$ cat src/rtl/video_timing_gen.sv
// Combined horizontal/vertical video timing generator with programmable porches and resolution.
// Staged configuration is committed at a frame boundary, or right away while the counters are idle.
module video_timing_gen #(
  parameter int CNT_WIDTH = 11,
  parameter int HSYNC_POL = 0,
  parameter int VSYNC_POL = 0,
  parameter int H_RES_D   = 640,
  parameter int H_FP_D    = 16,
  parameter int H_SYNC_D  = 96,
  parameter int H_BP_D    = 48,
  parameter int V_RES_D   = 480,
  parameter int V_FP_D    = 10,
  parameter int V_SYNC_D  = 2,
  parameter int V_BP_D    = 33
) (
  input  logic                        clk,
  input  logic                        reset,
  input  logic                        enable,
  input  logic [1:0]                  step_sel,
  input  logic                        cfg_we,
  input  logic [2:0]                  cfg_addr,
  input  logic [CNT_WIDTH-2:0]        cfg_data,
  input  logic                        cfg_commit,
  output logic                        cfg_pending,
  output logic                        hsync,
  output logic                        vsync,
  output logic                        hblank,
  output logic                        vblank,
  output logic                        blank,
  output logic signed [CNT_WIDTH-1:0] x,
  output logic signed [CNT_WIDTH-1:0] y,
  output logic                        line_end,
  output logic                        frame_end
);

  localparam int unsigned FW = CNT_WIDTH - 1;
  localparam int unsigned WW = CNT_WIDTH + 1;

  localparam int H_HT_D = H_FP_D + H_SYNC_D + H_BP_D;
  localparam int V_HT_D = V_FP_D + V_SYNC_D + V_BP_D;

  // Register file layout matches cfg_addr: 0..3 horizontal, 4..7 vertical.
  localparam logic [7:0][FW-1:0] CFG_D = {
    FW'(V_BP_D), FW'(V_SYNC_D), FW'(V_FP_D), FW'(V_RES_D),
    FW'(H_BP_D), FW'(H_SYNC_D), FW'(H_FP_D), FW'(H_RES_D)
  };

  localparam logic [2:0] A_H_RES  = 3'd0;
  localparam logic [2:0] A_H_FP   = 3'd1;
  localparam logic [2:0] A_H_SYNC = 3'd2;
  localparam logic [2:0] A_H_BP   = 3'd3;
  localparam logic [2:0] A_V_RES  = 3'd4;
  localparam logic [2:0] A_V_FP   = 3'd5;
  localparam logic [2:0] A_V_SYNC = 3'd6;
  localparam logic [2:0] A_V_BP   = 3'd7;

  function automatic logic signed [WW-1:0] ext(input logic [FW-1:0] v);
    return signed'({{(WW-FW){1'b0}}, v});
  endfunction

  logic [7:0][FW-1:0]          stg_q;
  logic [7:0][FW-1:0]          stg_d;
  logic [7:0][FW-1:0]          act_q;
  logic [7:0][FW-1:0]          act_d;
  logic signed [WW-1:0]        step_w;
  logic signed [WW-1:0]        x_w;
  logic signed [WW-1:0]        y_w;
  logic signed [WW-1:0]        x_sum;
  logic signed [WW-1:0]        h_ht;
  logic signed [WW-1:0]        v_ht;
  logic signed [WW-1:0]        new_h_ht;
  logic signed [WW-1:0]        new_v_ht;
  logic signed [CNT_WIDTH-1:0] x_d;
  logic signed [CNT_WIDTH-1:0] y_d;
  logic                        apply;
  logic                        pending_d;
  logic                        hs_in;
  logic                        vs_in;

  // Staging contents as seen at the next edge; a same-cycle write joins a commit.
  always_comb begin
    stg_d = stg_q;
    if (cfg_we) begin
      stg_d[cfg_addr] = cfg_data;
    end
  end

  // Counter advance, wrap strobes and configuration apply.
  always_comb begin
    case (step_sel)
      2'b00:   step_w = WW'(1);
      2'b01:   step_w = WW'(2);
      default: step_w = WW'(4);
    endcase

    x_w      = WW'(x);
    y_w      = WW'(y);
    x_sum    = x_w + step_w;
    h_ht     = ext(act_q[A_H_FP]) + ext(act_q[A_H_SYNC]) + ext(act_q[A_H_BP]);
    v_ht     = ext(act_q[A_V_FP]) + ext(act_q[A_V_SYNC]) + ext(act_q[A_V_BP]);
    new_h_ht = ext(stg_d[A_H_FP]) + ext(stg_d[A_H_SYNC]) + ext(stg_d[A_H_BP]);
    new_v_ht = ext(stg_d[A_V_FP]) + ext(stg_d[A_V_SYNC]) + ext(stg_d[A_V_BP]);

    line_end  = enable && (x_sum >= ext(act_q[A_H_RES]));
    frame_end = line_end && (y_w >= (ext(act_q[A_V_RES]) - WW'(1)));
    apply     = (cfg_pending || cfg_commit) && (frame_end || !enable);

    x_d       = x;
    y_d       = y;
    act_d     = act_q;
    pending_d = cfg_pending;

    if (apply) begin
      act_d     = stg_d;
      pending_d = 1'b0;
      x_d       = CNT_WIDTH'(-new_h_ht);
      y_d       = CNT_WIDTH'(-new_v_ht);
    end else begin
      if (cfg_commit) begin
        pending_d = 1'b1;
      end
      if (enable) begin
        if (line_end) begin
          x_d = CNT_WIDTH'(-h_ht);
          y_d = frame_end ? CNT_WIDTH'(-v_ht) : CNT_WIDTH'(y_w + WW'(1));
        end else begin
          x_d = CNT_WIDTH'(x_sum);
        end
      end
    end
  end

  // Sync windows: -(SYNC+BP) <= cnt < -BP.
  always_comb begin
    hs_in = (x_w >= -(ext(act_q[A_H_SYNC]) + ext(act_q[A_H_BP]))) && (x_w < -ext(act_q[A_H_BP]));
    vs_in = (y_w >= -(ext(act_q[A_V_SYNC]) + ext(act_q[A_V_BP]))) && (y_w < -ext(act_q[A_V_BP]));
  end

  assign hsync  = (HSYNC_POL != 0) ? hs_in : !hs_in;
  assign vsync  = (VSYNC_POL != 0) ? vs_in : !vs_in;
  assign hblank = x[CNT_WIDTH-1];
  assign vblank = y[CNT_WIDTH-1];
  assign blank  = hblank | vblank;

  always_ff @(posedge clk or posedge reset) begin
    if (reset) begin
      stg_q       <= CFG_D;
      act_q       <= CFG_D;
      x           <= CNT_WIDTH'(-H_HT_D);
      y           <= CNT_WIDTH'(-V_HT_D);
      cfg_pending <= 1'b0;
    end else begin
      stg_q       <= stg_d;
      act_q       <= act_d;
      x           <= x_d;
      y           <= y_d;
      cfg_pending <= pending_d;
    end
  end

endmodule

$ cat config.mk
export PLATFORM = ihp-sg13g2
export DESIGN_NAME = video_timing_gen
export DESIGN_NICKNAME = d
export VERILOG_FILES = /design/src/rtl/video_timing_gen.sv
export SDC_FILE = /design/constraint.sdc
export NUM_CORES = 1
export LEC_CHECK = 0
export BUFFER_PORTS_ARGS = -buffer_cell sg13g2_buf_2
export CORE_MARGIN = 30
export CORE_UTILIZATION = 60
export CTS_CLUSTER_SIZE = 6
export DETAILED_ROUTE_END_ITERATION = 12
export PLACE_DENSITY = 0.87
export SYNTH_ARGS = -nofsm -noshare
export SYNTH_HDL_FRONTEND = slang
export SYNTH_SLANG_ARGS = --single-unit
$ cat constraint.sdc
create_clock -name clk -period 13.79 [get_ports clk]
set_clock_uncertainty 0.2 [all_clocks]
set_input_delay 2.758 -clock clk [delete_from_list [all_inputs] [get_ports clk]]
set_output_delay 2.758 -clock clk [all_outputs]
set_load 0.01 [all_outputs]
Word level (Yosys, flattened, before mapping)
Cells that the tools add are included.

word-level totals
  register bits = 183
  input bits = 20
  output and inout bits = 30
  word-level logic and storage cells = 80

cells by class
  $add $sub $neg = 21
  $lt $le $gt $ge = 8
  eq/ne operators = 1
  multiplexer cells = 14
  bitwise gates (word level) = 1
  reductions and logical operators = 16

operators with widths
  cell                     count
  $bwmux W80               1
  $mux W80                 1
  $mux W11                 7
  $add A10 B10 Y11         6
  $add A11 B10 Y11         4
  $neg A11 Y11             4
  $demux W10 S3            1
  $ge A11 B12 Y1           2
  $lt A11 B12 Y1           2
  $neg A10 Y12             2
  $neg A11 Y12             2
  $add A11 B4 Y12          1
  $ge A12 B11 Y1           1
  $add A11 B2 Y11 const B  1
  $ge A11 B11 Y1           1
  $sub A10 B1 Y11 const B  1
  $mux W10                 1
  $logic_and A1 B1 Y1      6
  $pmux W3 S2              1
  $reduce_bool A2 Y1       3
  $lt A3 B4 Y1 const B     1
  $ge A3 B1 Y1 const B     1
  $logic_not A1 Y1         3
  $eq A2 B1 Y1 const B     1
  5 further kinds          7

Depth between registers and ports, before layout
  depth in word-level cells = 10
  depth in mapped cells = 21
  gate-level depth less buffers = 14

Worst setup path after synthesis
No wires, ideal clock.

  kind = input to output
  start = input port step_sel[0]
  end = output port line_end
  arrival = 4.323 ns
  required time = 10.832 ns
  slack = 6.509 ns
  cell stages on the path = 15
  buffers on the path = 4
  path through = buf_2 o21ai_1 a21oi_2 nand3_1 a221oi_1 a21o_1 a21oi_1 a221oi_1 o21ai_1 a221oi_1 buf_2 o21ai_1 buf_2 buf_4 inv_1

on the way
  cells in the longest elaborated chain, start to end = 5
  elaborated cells between the ends (all ways) = 6
  those cells by class = add/sub: 1; order compare: 1; eq/ne: 1; mux: 1; reduce/logical: 2

ends and longest elaborated chain
  what                                                     RTL line  source
  from (decl)                                              19        input logic [1:0] step_sel,
  $eq A2 B1 Y1 / $logic_not A2 Y1 (equally long branches)  90        case (step_sel)
  $pmux W3 S2 (*)                                          90
  $add A11 B4 Y12 (*)                                      98        x_sum = x_w + step_w;
  $ge A12 B11 Y1 (*)                                       104       line_end = enable && (x_sum >= ext(act_q[A_H_RES]));
  $logic_and A1 B1 Y1 (*)                                  104
  to (decl)                                                32        output logic line_end,

Every way passes the cells marked *; elsewhere a longest branch is shown, timed or not.

Worst setup path in the final report
  start = input port step_sel[0]
  end = output port frame_end

on the way
  cells in the longest elaborated chain, start to end = 6
  elaborated cells between the ends (all ways) = 7
  those cells by class = add/sub: 1; order compare: 1; eq/ne: 1; mux: 1; reduce/logical: 3

ends and longest elaborated chain
  what                                                     RTL line  source
  $eq A2 B1 Y1 / $logic_not A2 Y1 (equally long branches)  90
  $pmux W3 S2 (*)                                          90
  $add A11 B4 Y12 (*)                                      98
  $ge A12 B11 Y1 (*)                                       104
  $logic_and A1 B1 Y1 (*)                                  104
  $logic_and A1 B1 Y1 (*)                                  105       frame_end = line_end && (y_w >= (ext(act_q[A_V_RES]) - WW'(1)));
  to (decl)                                                33        output logic frame_end

Marks and branches as above.

==> flow_summary.toml <==
[run_status]
outcome = "finished with violations"
violations = "max-fanout violations"

[global_routing]
grt_max_degree = 17
grt_pass1_wl_mm = 89.81
grt.overflow.total = 0
grt_util_all_layers_pct = 9.650
grt_pass1_vias = 13600
antenna_found_initial = 0

[sta]
worst_slack_ns = 5.868
fin_crit_sh_pct = 57.45
fmax_mhz = 126.2
setup_tns_ns = 0
holdWs_ns = 0.1052
worst_pin_slew_ns = 0.6699
slew_headroom_pct = 73.28
finalWorstPathRequiredPeriod_ns = 7.922
rsz0062_at_grt = "no"
finalHoldViolations = 0
drv_slew = 0
setup_viol = 0
drv_fanout = 1

[synth]
synth.distinct_cells = 36
synthFlopType = "dfrbpq_1"
yosysMostFrequentCell = "o21ai_1"
synth.largest_area_cell = "dfrbpq_1"
synth_area_leaders = "dfrbpq_1 32%, mux2_1 7.6%, xnor2_1 7.1%"
synthTopCellsByCount = "213 x o21ai_1, 187 x buf_1, 183 x dfrbpq_1"
synth_top_area_share_pct = 32.27
yosys_warnings = 1
synthCells = 2043
synth.net_count = 2063
synth_area_per_cell_um2 = 13.60
synth_area_um2 = 27780
ys_seq_area_share_pct = 32.27
ys_ff_latch = 183

[placement]
io_buffers = 49
dp_slack_ns = 5.902
dpl.cell_count = 1938
place.gp.congestion = 0.4994
dp_hpwl_mm = 44.53

[worst_hold_path]
hp-class = "reg -> reg"
holdPathStages = 2
min_from = "stg_q[44]"
whs_endpoint = "stg_q[44]"

[job]
drv_cap = 0

[setup_path]
critPathRequiredTime_ns = 10.83
crit_type = "in -> out"
cpMaxStageDelayCell = "a221oi_1"
reg2reg_depth = 15
r2r_start = "act_q[41]"
cp-start-kind = "input pin"
cpPeakStageDelay_ns = 0.38
crit_path_cell_trace = "buf_2 -> o21ai_1 -> a21o_1 -> nor3_2 -> nand2_1 -> nor3_2 -> nand2_1 -> a21o_1 -> a221oi_1 -> o21ai_1 -> nor2_1 -> buf_2"
end_kind = "output port"
rrSetupSlack_ns = 9.99
r2r_end = "act_q[28]"
crit_fanout = 8
crit_arrival_ns = 4.96

[clock_tree]
clock_sinks = 183
cts_setup_buffers = 0
root_buffer = "buf_8"
cts_resized = 0
clk_pin_slew_ns = 0.03
clockBufferDepth = 3
cts_tree = "built"
cts_buffers = 49
cts_hold_buf = 0
clk_latency_ns = 0.38
cts_max_level = 5

[die]
rows = 56
start_util_pct = 61.16
nWellTaps = 0
die_x_um = 275.2
core_area_um2 = 45420
dieArea_um2 = 75720
die_h_um = 275.2
ios = 50

[finish]
final_cells = 1996
areaGrowthSynthToFinish_pct = 1.633
drive_above_1_share_pct = 5.962
diodes = 0
final_nets = 2009

[detailed_routing]
route.final.wire_length_mm = 57.36
ant_nets = 0
wl_per_cell_um = 28.74
dr_total_vias = 14310
drcViolationCount = 0
drtIter0Drc = 1231
first_pass_iters = 5
viasPerCell = 7.168
[metrics by stage]
step,utilization (%),cell area (um2)
final,62.16,28230
after global routing,62.16,28230
after CTS,62.16,28230
after detailed placement,58.74,26680
after global placement,58.74,26680
after floorplan,-,27780
[worst max path at each step]
stage	startpoint	endpoint	slack [ns]	cells past startpoint
after detailed placement	step_sel[0]	frame_end	5.90	12
after global routing	step_sel[0]	frame_end	5.64	12
after CTS	step_sel[0]	frame_end	5.87	12
after floorplan	step_sel[0]	line_end	6.51	15
final	step_sel[0]	frame_end	5.87	12
after global placement	step_sel[0]	frame_end	6.05	13
[placed cells by master, fill, tap and decap left out, types with 5 or more instances in the layout]
master      n
nor2b_1    30
nand2_1   154
and2_1     37
nor2_2      5
a22oi_1    37
a21oi_2     5
o21ai_1   213
xor2_1     49
nor2_1    150
and3_1     14
a21o_1     47
buf_2      49
nand3b_1   10
mux2_1    116
dfrbpq_1  183
nor3_1     60
buf_16     16
nand3_1    60
inv_1     119
nand2b_1   47
nor4_1     21
xnor2_1   136
buf_8      33
or3_1       9
nand4_1    16
buf_1     116
or2_1      38
a21oi_1   143
a221oi_1   66
[cell type report]
cell class              count  area [um2]
fillers                  2246       17190
multi-input cells        1479       15820
flip-flops and latches    183        8965
clock buffers              49        1504
repair buffers            165        1286
inverters                 111       609.6
clock inverters             9       48.99
[flip-flops by register name, indices dropped and copies added, names as in the netlist]
signal,cells
cfg_pending,1
y,11
act_q,80
stg_q,80
x,11
[layer usage]
layer	global-route usage, %	vias to the layer above	part of all wire (%)	routed length [um]
Metal5	0	-	0.11	63
Metal4	0.7191	11	8.3	4750
Metal3	14.67	737	43	24720
Metal2	24.28	6630	49	27830
Metal1	-	6930	-	-
[critical path: cells and delay by family]
family,cells,cell delay [ns]
buffers and inverters,2,0.23
AOI/OAI and AO/OA,5,1.12
and+or+nand+nor,5,0.86
[kinds of logic (layout without fill, tap and decap cells)]
| logic type | Yosys count | count (layout) | share of synthesized area [%] |
|---|---|---|---|
| simple gates | 667 | 667 | 20.77 |
| compound gates | 511 | 511 | 18.93 |
| buf+inv | 381 | 334 | 10.78 |
| xor+xnor | 185 | 185 | 9.667 |
| flops | 183 | 183 | 32.27 |
| mux | 116 | 116 | 7.577 |
Power is left out: the tool's default activity adds up to more than one toggle a clock period on the data nets, which glitch-free logic cannot reach.
